## src/rtl/line_wr_buffer.sv

```systemverilog
// line_wr_buffer: line-granular write-back buffer between a cache's memory
// port and main memory. Dirty lines are absorbed in one cycle and drained in
// the background; reads hit in the buffer or bypass queued drains downstream.
module line_wr_buffer #(
  parameter int unsigned LINE_ADDR_LEN = 3,
  parameter int unsigned ADDR_LEN      = 9,
  parameter int unsigned DEPTH_LEN     = 2
) (
  input  logic                                  clk,
  input  logic                                  rst_n,
  input  logic [ADDR_LEN-1:0]                   up_addr,
  input  logic                                  up_rd_req,
  input  logic                                  up_wr_req,
  input  logic [32*(1<<LINE_ADDR_LEN)-1:0]      up_wr_line,
  output logic [32*(1<<LINE_ADDR_LEN)-1:0]      up_rd_line,
  output logic                                  up_gnt,
  output logic [ADDR_LEN-1:0]                   dn_addr,
  output logic                                  dn_rd_req,
  output logic                                  dn_wr_req,
  output logic [32*(1<<LINE_ADDR_LEN)-1:0]      dn_wr_line,
  input  logic [32*(1<<LINE_ADDR_LEN)-1:0]      dn_rd_line,
  input  logic                                  dn_gnt,
  output logic                                  empty,
  output logic                                  full
);

  localparam int unsigned LINE_SIZE = 1 << LINE_ADDR_LEN;
  localparam int unsigned LINE_W    = 32 * LINE_SIZE;
  localparam int unsigned DEPTH     = 1 << DEPTH_LEN;

  typedef enum logic [1:0] {
    D_IDLE,
    D_READ,
    D_DRAIN
  } dstate_e;

  // Buffer storage and queue bookkeeping
  logic [ADDR_LEN-1:0]  addr_q [DEPTH];
  logic [LINE_W-1:0]    line_q [DEPTH];
  logic [DEPTH-1:0]     valid_q;
  logic [DEPTH_LEN-1:0] head_q, head_d;
  logic [DEPTH_LEN-1:0] tail_q, tail_d;
  logic [DEPTH_LEN:0]   count_q, count_d;

  // Upstream side
  logic                 up_gnt_q;
  logic [LINE_W-1:0]    up_rd_line_q;
  logic                 rd_pend_q;
  logic [ADDR_LEN-1:0]  rd_addr_q;

  // Downstream side
  dstate_e              dstate_q;
  logic [ADDR_LEN-1:0]  dn_addr_q;
  logic                 dn_rd_req_q;
  logic                 dn_wr_req_q;
  logic [LINE_W-1:0]    dn_wr_line_q;

  // Decode of the current cycle
  logic                 hit;
  logic [DEPTH_LEN-1:0] hit_idx;
  logic                 sample;
  logic                 is_rd;
  logic                 head_locked;
  logic                 wr_ovw;
  logic                 wr_push;
  logic                 rd_hit;
  logic                 rd_miss;
  logic                 pop;
  logic                 rd_done;
  logic                 full_w;

  assign full_w = (count_q == (DEPTH_LEN+1)'(DEPTH));
  assign empty  = (count_q == '0);
  assign full   = full_w;

  // Associative lookup of the upstream address; valid addresses are unique
  always_comb begin
    hit     = 1'b0;
    hit_idx = '0;
    for (int unsigned i = 0; i < DEPTH; i++) begin
      if (valid_q[i] && (addr_q[i] == up_addr)) begin
        hit     = 1'b1;
        hit_idx = DEPTH_LEN'(i);
      end
    end
  end

  // Classify the upstream request and the downstream completions
  always_comb begin
    sample  = !up_gnt_q && !rd_pend_q && (up_rd_req || up_wr_req);
    is_rd   = up_rd_req;
    // The FSM snapshots the head on the D_IDLE -> D_DRAIN edge, so the head
    // is already off-limits to overwrites in an idle cycle with data queued.
    head_locked = (dstate_q == D_DRAIN) || ((dstate_q == D_IDLE) && (count_q != '0));
    wr_ovw  = sample && !is_rd && hit && !((hit_idx == head_q) && head_locked);
    wr_push = sample && !is_rd && !hit && !full_w;
    rd_hit  = sample && is_rd && hit;
    rd_miss = sample && is_rd && !hit;
    pop     = (dstate_q == D_DRAIN) && dn_gnt;
    rd_done = (dstate_q == D_READ) && dn_gnt;
  end

  // Next pointer and occupancy values
  always_comb begin
    head_d  = pop     ? head_q + 1'b1 : head_q;
    tail_d  = wr_push ? tail_q + 1'b1 : tail_q;
    count_d = count_q;
    case ({wr_push, pop})
      2'b10:   count_d = count_q + 1'b1;
      2'b01:   count_d = count_q - 1'b1;
      default: count_d = count_q;
    endcase
  end

  // Buffer entries: push at tail, overwrite on match, invalidate head on pop
  always_ff @(posedge clk or negedge rst_n) begin
    if (!rst_n) begin
      for (int unsigned i = 0; i < DEPTH; i++) begin
        addr_q[i] <= '0;
        line_q[i] <= '0;
      end
      valid_q <= '0;
      head_q  <= '0;
      tail_q  <= '0;
      count_q <= '0;
    end else begin
      if (pop) begin
        valid_q[head_q] <= 1'b0;
      end
      if (wr_push) begin
        valid_q[tail_q] <= 1'b1;
        addr_q[tail_q]  <= up_addr;
        line_q[tail_q]  <= up_wr_line;
      end
      if (wr_ovw) begin
        line_q[hit_idx] <= up_wr_line;
      end
      head_q  <= head_d;
      tail_q  <= tail_d;
      count_q <= count_d;
    end
  end

  // Upstream grant, read data return and read-miss tracking
  always_ff @(posedge clk or negedge rst_n) begin
    if (!rst_n) begin
      up_gnt_q     <= 1'b0;
      up_rd_line_q <= '0;
      rd_pend_q    <= 1'b0;
      rd_addr_q    <= '0;
    end else begin
      up_gnt_q <= wr_push || wr_ovw || rd_hit || rd_done;
      if (rd_hit) begin
        up_rd_line_q <= line_q[hit_idx];
      end else if (rd_done) begin
        up_rd_line_q <= dn_rd_line;
      end
      if (rd_miss) begin
        rd_pend_q <= 1'b1;
        rd_addr_q <= up_addr;
      end else if (rd_done) begin
        rd_pend_q <= 1'b0;
      end
    end
  end

  // Downstream FSM: read misses first, otherwise drain the head entry
  always_ff @(posedge clk or negedge rst_n) begin
    if (!rst_n) begin
      dstate_q     <= D_IDLE;
      dn_addr_q    <= '0;
      dn_rd_req_q  <= 1'b0;
      dn_wr_req_q  <= 1'b0;
      dn_wr_line_q <= '0;
    end else begin
      case (dstate_q)
        D_IDLE: begin
          if (rd_pend_q) begin
            dstate_q    <= D_READ;
            dn_rd_req_q <= 1'b1;
            dn_addr_q   <= rd_addr_q;
          end else if (count_q != '0) begin
            dstate_q     <= D_DRAIN;
            dn_wr_req_q  <= 1'b1;
            dn_addr_q    <= addr_q[head_q];
            dn_wr_line_q <= line_q[head_q];
          end
        end
        D_READ: begin
          if (dn_gnt) begin
            dstate_q    <= D_IDLE;
            dn_rd_req_q <= 1'b0;
          end
        end
        D_DRAIN: begin
          if (dn_gnt) begin
            dstate_q    <= D_IDLE;
            dn_wr_req_q <= 1'b0;
          end
        end
        default: begin
          dstate_q    <= D_IDLE;
          dn_rd_req_q <= 1'b0;
          dn_wr_req_q <= 1'b0;
        end
      endcase
    end
  end

  assign up_gnt     = up_gnt_q;
  assign up_rd_line = up_rd_line_q;
  assign dn_addr    = dn_addr_q;
  assign dn_rd_req  = dn_rd_req_q;
  assign dn_wr_req  = dn_wr_req_q;
  assign dn_wr_line = dn_wr_line_q;

endmodule
```

## config.mk

```make
export PLATFORM = asap7
export DESIGN_NAME = line_wr_buffer
export DESIGN_NICKNAME = d
export VERILOG_FILES = /design/src/rtl/line_wr_buffer.sv
export SDC_FILE = /design/constraint.sdc
export NUM_CORES = 2
export LEC_CHECK = 0
export ABC_AREA = 1
export BUFFER_PORTS_ARGS = -buffer_cell BUFx2_ASAP7_75t_R
export CORE_AREA = 2.5 2.5 71.4 71.6
export CORNER = TC
export CTS_BUF_LIST = BUFx8_ASAP7_75t_R
export DETAILED_ROUTE_END_ITERATION = 8
export DIE_AREA = 0 0 73.9 74.1
export HOLD_SLACK_MARGIN = 2.0
export SLEW_MARGIN = 20
export SYNTH_ARGS = -nofsm -noshare
export SYNTH_HDL_FRONTEND = slang
export SYNTH_SLANG_ARGS = --single-unit
export TNS_END_PERCENT = 30
```

## constraint.sdc

```tcl
# times in ps, capacitances in fF
create_clock -name clk -period 520 [get_ports clk]
set_clock_uncertainty 5 [all_clocks]
set_input_delay 52 -clock clk [delete_from_list [all_inputs] [get_ports clk]]
set_output_delay 52 -clock clk [all_outputs]
set_load 0.5 [all_outputs]
```

## asap7_excerpts/config.mk

```make
# Some lines of asap7/config.mk
# The design's config.mk overrides what is set with ?=.
export DONT_USE_CELLS          = *x1p*_ASAP7* *xp*_ASAP7*
export DONT_USE_CELLS          += SDF* ICG*
export MIN_ROUTING_LAYER       ?= M2
export MIN_CLK_ROUTING_LAYER   ?= M4
export MAX_ROUTING_LAYER       ?= M7
```

## asap7_excerpts/tech.lef

```lef
# Some lines of asap7/lef/asap7_tech_1x_201209.lef
LAYER M1
  TYPE ROUTING ;
  DIRECTION VERTICAL ;
  PITCH 0.036 ;
  WIDTH 0.018 ;
END M1
LAYER M2
  TYPE ROUTING ;
  DIRECTION HORIZONTAL ;
  WIDTH 0.018 ;
  PITCH 0.045 0.036 ;
END M2
LAYER M3
  TYPE ROUTING ;
  DIRECTION VERTICAL ;
  PITCH 0.036 ;
  WIDTH 0.018 ;
END M3
LAYER M4
  TYPE ROUTING ;
  DIRECTION HORIZONTAL ;
  PITCH 0.048 ;
  WIDTH 0.024 ;
END M4
LAYER M5
  TYPE ROUTING ;
  DIRECTION VERTICAL ;
  PITCH 0.048 ;
  WIDTH 0.024 ;
END M5
LAYER M6
  TYPE ROUTING ;
  DIRECTION HORIZONTAL ;
  PITCH 0.064 ;
  WIDTH 0.032 ;
END M6
LAYER M7
  TYPE ROUTING ;
  DIRECTION VERTICAL ;
  PITCH 0.064 ;
  WIDTH 0.032 ;
  TYPE ROUTING ;
  DIRECTION VERTICAL ;
END M7
# Some lines of asap7/lef/asap7sc7p5t_28_R_1x_220121a.lef
SITE asap7sc7p5t
  CLASS CORE ;
  SIZE 0.054 BY 0.270 ;
END asap7sc7p5t
```

## asap7_excerpts/setRC.tcl

```tcl
# Some lines of asap7/setRC.tcl
# Resistance in kohm and capacitance in fF, per um of wire. Final timing uses extracted values instead.
set_layer_rc -layer M2 -resistance 4.62311E-02 -capacitance 1.84542E-01
set_layer_rc -layer M3 -resistance 3.63251E-02 -capacitance 1.53955E-01
set_layer_rc -layer M4 -resistance 2.03083E-02 -capacitance 1.89434E-01
set_layer_rc -layer M5 -resistance 1.93005E-02 -capacitance 1.71593E-01
set_layer_rc -layer M6 -resistance 1.18619E-02 -capacitance 1.76146E-01
set_layer_rc -layer M7 -resistance 1.25311E-02 -capacitance 1.47030E-01
set_wire_rc -signal -resistance 3.23151E-02 -capacitance 1.73323E-01
set_wire_rc -clock -resistance 5.13971E-02 -capacitance 1.44549E-01
```

## asap7_excerpts/cells.lib

```liberty
/* Excerpt of the cell library that the flow read, with its values unchanged. Cells: for some kinds
   of gate, the type with the most total area after synthesis. Some cells of the worst setup path
   after layout are included. Delay tables are given for some arcs of that path, cut to the rows and
   columns near its slews and loads. Of an arc's conditions, only those that set its delay on the
   path are kept. Units and nominal conditions, the same in each file, are given once. Everything
   else is left out. */
/* asap7/lib/NLDM/asap7sc7p5t_AO_RVT_TT_nldm_211120.lib.gz */
library (asap7sc7p5t_AO_RVT_TT_nldm_211120) {
  delay_model : table_lookup;
  capacitive_load_unit (1,ff);
  leakage_power_unit : "1pW";
  time_unit : "1ps";
  voltage_unit : "1V";
  nom_temperature : 25;
  nom_voltage : 0.7;
  operating_conditions (PVT_0P7V_25C) {
    process : 1;
    temperature : 25;
    voltage : 0.7;
  }
  cell (AO21x1_ASAP7_75t_R) {
    area : 0.08748;
    leakage_power () {
      value : 121.333;
    }
    pin (Y) {
      direction : output;
      function : "(A1 * A2) + (B)";
    }
    pin (A1) {
      direction : input;
      capacitance : 0.556025;
    }
    pin (A2) {
      direction : input;
      capacitance : 0.57002;
    }
    pin (B) {
      direction : input;
      capacitance : 0.570737;
    }
  }
}
/* asap7/lib/NLDM/asap7sc7p5t_INVBUF_RVT_TT_nldm_220122.lib.gz */
library (asap7sc7p5t_INVBUF_RVT_TT_nldm_211120) {
  lu_table_template (delay_template_7x7_x1) {
    variable_1 : input_net_transition;
    variable_2 : total_output_net_capacitance;
  }
  cell (BUFx2_ASAP7_75t_R) {
    area : 0.0729;
    pin (Y) {
      direction : output;
      function : "A";
      timing () {
        related_pin : "A";
        timing_sense : positive_unate;
        timing_type : combinational;
        cell_rise (delay_template_7x7_x1) {
          index_1 ("5, 10, 20");
          index_2 ("1.44, 2.88");
          values ( \
            "17.1391, 20.4947", \
            "18.9382, 22.2233", \
            "22.2077, 25.515" \
          );
        }
      }
    }
    pin (A) {
      direction : input;
      capacitance : 0.534279;
    }
  }
  cell (INVx1_ASAP7_75t_R) {
    area : 0.04374;
    leakage_power () {
      value : 51.1588;
    }
    pin (Y) {
      direction : output;
      function : "!A";
    }
    pin (A) {
      direction : input;
      capacitance : 0.619928;
    }
  }
}
/* asap7/lib/NLDM/asap7sc7p5t_OA_RVT_TT_nldm_211120.lib.gz */
library (asap7sc7p5t_OA_RVT_TT_nldm_211120) {
  lu_table_template (delay_template_7x7_x1) {
    variable_1 : input_net_transition;
    variable_2 : total_output_net_capacitance;
  }
  cell (OAI21x1_ASAP7_75t_R) {
    area : 0.11664;
    leakage_power () {
      value : 140.085;
    }
    pin (Y) {
      direction : output;
      function : "(!A1 * !A2) + (!B)";
      timing () {
        related_pin : "B";
        timing_sense : negative_unate;
        timing_type : combinational;
        when : "(!A1 * A2)";
        cell_fall (delay_template_7x7_x1) {
          index_1 ("40, 80");
          index_2 ("1.44, 2.88, 5.76");
          values ( \
            "19.4435, 25.0625, 34.3845", \
            "25.3402, 32.9824, 45.1841" \
          );
        }
      }
    }
    pin (A1) {
      direction : input;
      capacitance : 1.1124;
    }
    pin (A2) {
      direction : input;
      capacitance : 0.952497;
    }
    pin (B) {
      direction : input;
      capacitance : 1.25069;
    }
  }
}
/* asap7/lib/NLDM/asap7sc7p5t_SEQ_RVT_TT_nldm_220123.lib */
library (asap7sc7p5t_SEQ_RVT_TT_nldm_220123) {
  cell (DFFASRHQNx1_ASAP7_75t_R) {
    area : 0.37908;
    leakage_power () {
      value : 288.555;
    }
    pin (QN) {
      direction : output;
      function : "IQN";
    }
    pin (CLK) {
      direction : input;
      capacitance : 0.462899;
    }
    pin (D) {
      direction : input;
      capacitance : 0.561679;
    }
    pin (RESETN) {
      direction : input;
      capacitance : 0.73979;
    }
    pin (SETN) {
      direction : input;
      capacitance : 1.07945;
    }
    ff (IQN,IQNN) {
      clear : "!SETN";
      clocked_on : "CLK";
      next_state : "!D";
      preset : "!RESETN";
    }
  }
}
/* asap7/lib/NLDM/asap7sc7p5t_SIMPLE_RVT_TT_nldm_211120.lib.gz */
library (asap7sc7p5t_SIMPLE_RVT_TT_nldm_211120) {
  lu_table_template (delay_template_7x7_x1) {
    variable_1 : input_net_transition;
    variable_2 : total_output_net_capacitance;
  }
  cell (NAND2x1_ASAP7_75t_R) {
    area : 0.08748;
    leakage_power () {
      value : 91.2355;
    }
    pin (Y) {
      direction : output;
      function : "(!A) + (!B)";
    }
    pin (A) {
      direction : input;
      capacitance : 0.990183;
    }
    pin (B) {
      direction : input;
      capacitance : 0.990331;
    }
  }
  cell (NAND3x2_ASAP7_75t_R) {
    area : 0.2916;
    pin (Y) {
      direction : output;
      function : "(!A) + (!B) + (!C)";
      timing () {
        related_pin : "C";
        timing_sense : negative_unate;
        timing_type : combinational;
        cell_rise (delay_template_7x7_x1) {
          index_1 ("20, 40");
          index_2 ("5.76, 11.52, 23.04");
          values ( \
            "28.9642, 40.6986, 63.8066", \
            "36.5125, 48.3052, 71.2687" \
          );
        }
      }
    }
    pin (A) {
      direction : input;
      capacitance : 2.64384;
    }
    pin (B) {
      direction : input;
      capacitance : 2.58437;
    }
    pin (C) {
      direction : input;
      capacitance : 2.38467;
    }
  }
  cell (XOR2x2_ASAP7_75t_R) {
    area : 0.16038;
    pin (Y) {
      direction : output;
      function : "(A * !B) + (!A * B)";
      timing () {
        related_pin : "A";
        timing_sense : negative_unate;
        timing_type : combinational;
        when : "B";
        cell_rise (delay_template_7x7_x1) {
          index_1 ("20, 40");
          index_2 ("1.44, 2.88");
          values ( \
            "37.0541, 40.8184", \
            "42.2355, 46.0374" \
          );
        }
      }
    }
    pin (A) {
      direction : input;
      capacitance : 0.920837;
    }
    pin (B) {
      direction : input;
      capacitance : 0.972031;
    }
  }
}
```

# --- Yosys cells after proc, flatten, opt, wreduce, memory -nomap -nowiden ---
# Cells that the tools add are included.
totals:
  ff_bits: 1607
  inputBits: 526
  mem_bits_ro: 0
  word_cells: 156
  output_inout_bits: 526
  n_memories: 0
  latchBits: 0
  ram_bits: 0
classes:
  eq_ne: 17
  n_lt_le_gt_ge: 9
  n_bitwise: 9
  n_shift: 0
  add_sub_neg: 4
  n_div: 0
  n_mux: 50
  mul: 0
  n_reduce_logical: 46
ops:
  columns: ["operator", "n"]
  rows:
  - ["$bwmux W1024", 2]
  - ["$mux W1024", 2]
  - ["$mux W256", 8]
  - ["$bmux W256 S2", 2]
  - ["$demux W256 S2", 2]
  - ["$mux W9", 5]
  - ["$bwmux W36", 1]
  - ["$eq A9 B9 Y1", 4]
  - ["$logic_and A1 B1 Y1", 22]
  - ["$bmux W9 S2", 1]
  - ["$demux W9 S2", 1]
  - ["$mux W1", 13]
  - ["$mux W2", 5]
  - ["$ge A3 B3 Y1 const B", 3]
  - ["$not A2 Y3", 3]
  - ["$mux W4", 2]
  - ["$ne A2 B2 Y1 const B", 4]
  - ["$reduce_bool A2 Y1", 4]
  - ["$logic_not A1 Y1", 6]
  - ["$lt A2 B3 Y1 const B", 2]
  - ["$lt A3 B1 Y1 const B", 2]
  - ["$pmux W1 S3", 2]
  - ["$pmux W3 S2", 1]
  - ["$reduce_and A3 Y1", 2]
  - ["other kinds (23)", 36]

# --- Longest topological paths before layout ---
depth:
  word_depth: 12
  depth_mapped: 16
  ltp_nobuf: 13

# --- Worst setup path before layout ---
# No wires, ideal clock.
synth_path:
  path_type: "register to register"
  start: "reg addr_q[15] (netlist name)"
  end: "reg line_q[235] (netlist name)"
  n_path_buf: 3
  arrival_time_ps: 403.1
  setup_slack_ps: 89.1
  stages_incl_launch_ff: 15
  setup_time_ps: 22.8
  required_time_ps: 492.2
  synth_period_minus_slack_ps: 430.9
  path_cell_list: "DFFASRHQNx1 -> XOR2x2 -> NAND2x1 -> NOR2x1 -> INVx1 -> NOR2x2 -> NOR2x2 -> NAND3x2 -> NOR3x1 -> BUFx3 -> AOI21x1 -> BUFx4f -> BUFx4f -> NAND2x1 -> NAND2x1"
synth_via:
  elab_chain_len: 11
  word_cells_on_any_way: 23
  cone_classes: "2 x order compare; 2 x eq/ne; 9 x mux; 1 x bitwise; 9 x reduce/logical"
synth_rtl:
  columns: ["item", "line_no", "rtl"]
  rows:
  - ["start, declared", "38", "logic [ADDR_LEN-1:0] addr_q [DEPTH];"]
  - ["start signal, assigned by index", "132", "addr_q[tail_q] <= up_addr;"]
  - ["$eq A9 B9 Y1 (*)", "81", "if (valid_q[i] && (addr_q[i] == up_addr)) begin"]
  - ["$logic_and A1 B1 Y1 (*)", "81", null]
  - ["$mux W2 (2 in series)", "81", null]
  - ["$not A2 Y3 (not written as such)", "136", "line_q[hit_idx] <= up_wr_line;"]
  - ["$ge A3 B3 Y1 (not written as such) or $lt A3 B1 Y1 (tied branches)", "136", null]
  - ["$logic_and A1 B1 Y1 (not written as such)", "136", null]
  - ["$mux W256 (not written as such)", "136", null]
  - ["$demux W256 S2", "136", null]
  - ["$bwmux W1024", "136", null]
  - ["$mux W1024 (*)", "135", "if (wr_ovw) begin"]
  - ["end signal, assigned by index", "133", "line_q[tail_q] <= up_wr_line;"]
  - ["end signal, assigned by index", "136", null]
  - ["end, declared", "39", "logic [LINE_W-1:0] line_q [DEPTH];"]
# Mark *: on every way between the ends. The rest lies on a longest branch, timed or not.
# A chain may end at the register's enable or synchronous reset.

# --- Worst setup path after layout ---
layout_path:
  start: "reg addr_q[7] (netlist name)"
  end: "reg line_q[280] (netlist name)"
layout_via:
  elab_chain_len: 10
  word_cells_on_any_way: 21
  cone_classes: "2 x order compare; 2 x eq/ne; 7 x mux; 1 x bitwise; 9 x reduce/logical"
layout_rtl:
  columns: ["item", "line_no"]
  rows:
  - ["$eq A9 B9 Y1 (*)", "81"]
  - ["$logic_and A1 B1 Y1 (*)", "81"]
  - ["$mux W2", "81"]
  - ["$not A2 Y3 (not written as such)", "136"]
  - ["$ge A3 B3 Y1 (not written as such) or $lt A3 B1 Y1 (tied branches)", "136"]
  - ["$logic_and A1 B1 Y1 (not written as such)", "136"]
  - ["$mux W256 (not written as such)", "136"]
  - ["$demux W256 S2", "136"]
  - ["$bwmux W1024", "136"]
  - ["$mux W1024 (*)", "135"]
# Marks and branches as above.

# --- Use of the excerpt's cells after synthesis ---
synth_cell_usage:
  columns: ["cell_type", "n", "total_area_um2"]
  rows:
  - ["DFFASRHQNx1", 1607, 609.182]
  - ["NAND2x1", 3868, 338.373]
  - ["AO21x1", 1367, 119.585]
  - ["OAI21x1", 780, 90.979]
  - ["INVx1", 1596, 69.809]
  - ["BUFx2", 609, 44.396]
  - ["XOR2x2", 32, 5.132]
  - ["NAND3x2", 2, 0.583]
  - ["types not in the excerpt (25)", 1365, 139.589]
  - ["all cells", 11226, 1417.628]

# --- Worst setup path after layout, arc by arc ---
# Loads are pin plus wire capacitance. Wire resistance can move a delay away from a plain table lookup.
layout_path_start:
  path_type: "register to register"
  launch_clk_at_ps: 135.2
layout_arcs:
  columns: ["cell_type", "pins", "edges", "input_wire_delay_ps", "input_transition_ps", "fanout", "load_fF", "arc_delay_ps", "out_arrival_ps"]
  rows:
  - ["DFFASRHQNx1", "CLK->QN", "rise->rise", 0.0, 15.5, 3, 2.64, 67.0, 202.3]
  - ["AND2x2", "A->Y", "rise->rise", 0.3, 37.7, 3, 3.81, 32.2, 234.8]
  - ["NOR2x1", "B->Y", "rise->fall", 0.1, 23.0, 1, 1.18, 14.3, 249.2]
  - ["NAND2x1", "B->Y", "fall->rise", 0.1, 19.9, 1, 1.07, 14.9, 264.3]
  - ["NOR2x1", "B->Y", "rise->fall", 0.1, 16.9, 1, 2.42, 17.1, 281.5]
  - ["NAND3x2", "C->Y", "fall->rise", 0.2, 23.1, 5, 6.74, 31.4, 313.1]
  - ["OAI21x1", "B->Y", "rise->fall", 2.1, 45.1, 3, 3.07, 26.6, 341.8]
  - ["XOR2x2", "A->Y", "fall->rise", 0.3, 31.5, 1, 1.02, 38.9, 381.0]
  - ["OAI21x1", "A2->Y", "rise->fall", 0.1, 11.4, 3, 4.27, 19.3, 400.3]
  - ["BUFx6f", "A->Y", "fall->fall", 1.0, 34.1, 2, 3.07, 25.5, 426.8]
  - ["OAI21x1", "A2->Y", "fall->rise", 0.6, 9.4, 2, 3.03, 20.4, 447.8]
  - ["BUFx6f", "A->Y", "rise->rise", 0.5, 34.5, 5, 6.40, 25.7, 474.0]
  - ["BUFx6f", "A->Y", "rise->rise", 1.7, 15.9, 33, 49.80, 24.0, 499.6]
  - ["NAND2x2", "B->Y", "rise->fall", 60.0, 200.7, 1, 0.62, 15.5, 575.1]
  - ["BUFx2", "A->Y", "fall->fall", 0.0, 29.3, 1, 1.05, 26.0, 601.1]
  - ["NAND2x1", "A->Y", "fall->rise", 0.1, 8.8, 1, 0.58, 11.1, 612.2]
  - ["BUFx2", "A->Y", "rise->rise", 0.0, 12.0, 1, 0.69, 17.9, 630.1]
layout_capture:
  arrival_time_ps: 630.2
  required_time_ps: 627.6
  setup_slack_ps: -2.6

==> results.md <==
* Status: finished with violations
* Violated checks: negative setup slack
* Tcrit/Tclk final at 1.01
* Reported max-cap violation count at 0
* First-pass GRT wire length at between 60 and 70 mm
* Post-route insts no fill at between 15000 and 20000
* Detailed-route via count at ~120k
* Crit path DAT at between 600 and 700 ps
* Ports at ~1100
* Post-synthesis xor/xnor area fraction at 0.00538
* Sink Count at around 1600
* Clock latency on the worst-skew pair at 137 ps
* Vias per cell at 6.82
* Number of H-tree levels at 4
* DRC Markers at 0
* Hold Path Class: in -> reg
* Post-Place Cells at about 14000
* Tmin final at approximately 520 ps
* Diode count at 0
* First DRT Iteration DRCs at roughly 2100
* Commonest non-fill, non-tap cell in the layout: BUFx2
* GRT Total Usage at 0.102
* Crit start category: flip-flop
* Synthesized-area fraction occupied by adder cells at 0
* Yosys Warn Count at 1
* CTS root buf: BUFx8
* Synthesized area at approximately 1400 um^2
* Peak supply drop at 3720 uV
* Post-synthesis simple-gate area fraction at 0.282
* Post-synth top area cell: DFFASRHQNx1
* Clock transition at path regs at ~15 ps
* Final WS setup at -2.62 ps
* Sequential area share after synthesis at 0.430
* Placement row count at about 260
* Final setup fails at 1
* Mapped Avg Cell Area at approximately 0.13 um^2
* Top-area cell type share of the netlist area at 0.430
* Total CTS buffers at ~210
* Routed Antenna Nets at 0
* Syn-to-layout area delta at 32.2%
* WP data required at 628 ps
* RSZ-0062 raised after global routing: yes
* Flops & latches, synth at 1607
* Buffers added on ports at 1051
* Die area at about 5500 um^2
* CORE AREA at ~4700 um^2
* Worst Reg2Reg Path Length in Cells at 16
* Slew @ Worst Pin at between 200 and 300 ps
* Worst Path Class, Setup: reg -> reg
* Crit path capture type: flip-flop
* Largest net degree at the start of global routing at 102
* Compound-Gate Fraction of Synth Area at 0.194
* Starting Density at 0.299
* Worst relative slew slack at 0.193
* Post-detail-place hpwl at between 30 and 40 mm
* WL per Instance at 2.71 um
* DR pass1 iterations at 4
* Distinct cells, synth at 33
* Final hold slack at between 15 and 20 ps
* Final-report hold violation count at 0
* FMAX at around 1900 MHz
* Worst Hold Depth at 8
* DRT Wirelength at about 48 mm
* Final #Nets at approximately 17000
* Power Dens Cells at around 11000 nW/um^2
* Slew Viols, Final at 0
* Gate Count Post-Synth at ~11000
* Vias in the first global route at 107544
* Routability Congestion at 0.574
* Clock tree from TritonCTS: done
* Share of layout cells above drive strength 1 at 0.308
* Worst-path fanout max at 33
* Commonest non-fill, non-tap cells in the layout: BUFx2, NAND2x1, INVx1
* Main combinational cell family by area after synthesis: simple AND/OR/NAND/NOR gates
* Largest cells by area after synthesis: DFFASRHQNx1, NAND2x1, AO21x1
* LEAKAGE at ~1400 nW
* Max Buffers Root-to-Sink at 4
* Overflow after GRT at 0
* Die Wd at ~74 um
* Die height at roughly 74 um
## flip-flops by register name, summed over array words and instances (netlist names), 2 cells and up
signal	count
valid_q	4
dn_wr_line	256
tail_q	2
count_q	3
up_rd_line	256
dn_addr	9
addr_q	36
head_q	2
rd_addr_q	9
line_q	1024
dstate_q	2
## layout make-up
cell class | instances | area (um^2)
Inverter | 1596 | 70.1
Multi-Input combinational cell | 7282 | 683
Tie cell | 1607 | 70.3
Timing Repair Buffer | 4631 | 370
Fill cell | 22612 | 2870
Clock buffer | 248 | 43.4
Tap cell | 767 | 22.4
Clock inverter | 106 | 6.05
Sequential cell | 1607 | 609
## path summary, 6_finish.rpt
kind	endpoint	slack, ps	start
setup / recovery	line_q[280]	-3	addr_q[7]
hold / removal	up_rd_line[54]	18	dn_rd_line[54]
setup reg to reg	line_q[280]	-3	addr_q[7]
hold reg to reg	dn_addr[2]	53	dn_addr[2]
max in group asynchronous	up_rd_line[232]	294	rst_n
min in group asynchronous	up_rd_line[123]	30	rst_n
## kinds of logic after synthesis
family | count (synthesis)
compound gates | 2696
buf+inv | 2336
xor+xnor | 47
simple gates | 4539
flops | 1607
other cells | 1
## metrics by stage
| step | power [mW] | util | setup TNS [ps] | worst slack [ps] | area, um^2 |
|---|---|---|---|---|---|
| 6_report | 20.5 | 0.395 | -2.62 | -2.62 | 1870 |
| 5_1_grt | 21.3 | 0.395 | -845 | -20.5 | 1870 |
| 4_1_cts | 20.4 | 0.392 | 0 | 3.34 | 1860 |
| 3_5_place_dp | 16.6 | 0.336 | -104 | -8.32 | 1590 |
| 3_3_place_gp | 16.6 | 0.336 | -104 | -8.34 | 1590 |
| 2_1_floorplan | 14.2 | - | 0 | 89.1 | 1490 |
## critical path, stage by stage, from the launching register on
cell	delay (ps)
DFFASRHQNx1	67
AND2x2	32
NOR2x1	14
NAND2x1	15
NOR2x1	17
NAND3x2	31
OAI21x1	27
XOR2x2	39
OAI21x1	19
BUFx6f	25
OAI21x1	20
BUFx6f	26
BUFx6f	24
NAND2x2	15
BUFx2	26
NAND2x1	11
BUFx2	18
## cell usage after synthesis
master and n:
AO21x1 1367, NAND2x1 3868, OAI21x1 780, OR3x1 11
AOI211x1 1, AND2x2 13, OAI22x1 9, XNOR2x1 1
NOR2x1 599, XOR2x1 5, NAND3x2 2, TIEHIx1 1
BUFx3 114, AO221x1 1, BUFx4f 11, AOI22x1 5
AND4x1 7, OR4x1 1, INVx1 1596, OA21x2 6
XNOR2x2 9, NOR2x2 2, NAND3x1 10, OA211x2 259
NOR3x2 1, XOR2x2 32, NAND2x2 1, AOI21x1 268
AND3x1 14, BUFx6f 6, NOR3x1 10, DFFASRHQNx1 1607
BUFx2 609
## layer usage
metal / GRT usage / wire (um) / vias to the layer above
M1: - / - / 44314
M2: 0.228 / 16700 / 67900
M3: 0.217 / 24200 / 8272
M4: 0.0272 / 5520 / 1232
M5: 0.0240 / 1940 / 10
M6: 0.000146 / 11 / 0
M7: 0 / 0 / -
## power breakdown
group / internal (mW) / switching, mW
Combinational: 4.79 / 6.06
Clock: 1.65 / 1.44
Sequential: 5.64 / 0.929
## timing repair
item | in CTS | in global routing
setup buffers | 0 | 58
hold endpoints to repair | 1855 | 23
hold buffers | 2960 | 23
setup endpoints to repair | 0 | 508
No activity file was read; power rests on OpenSTA's default activity.
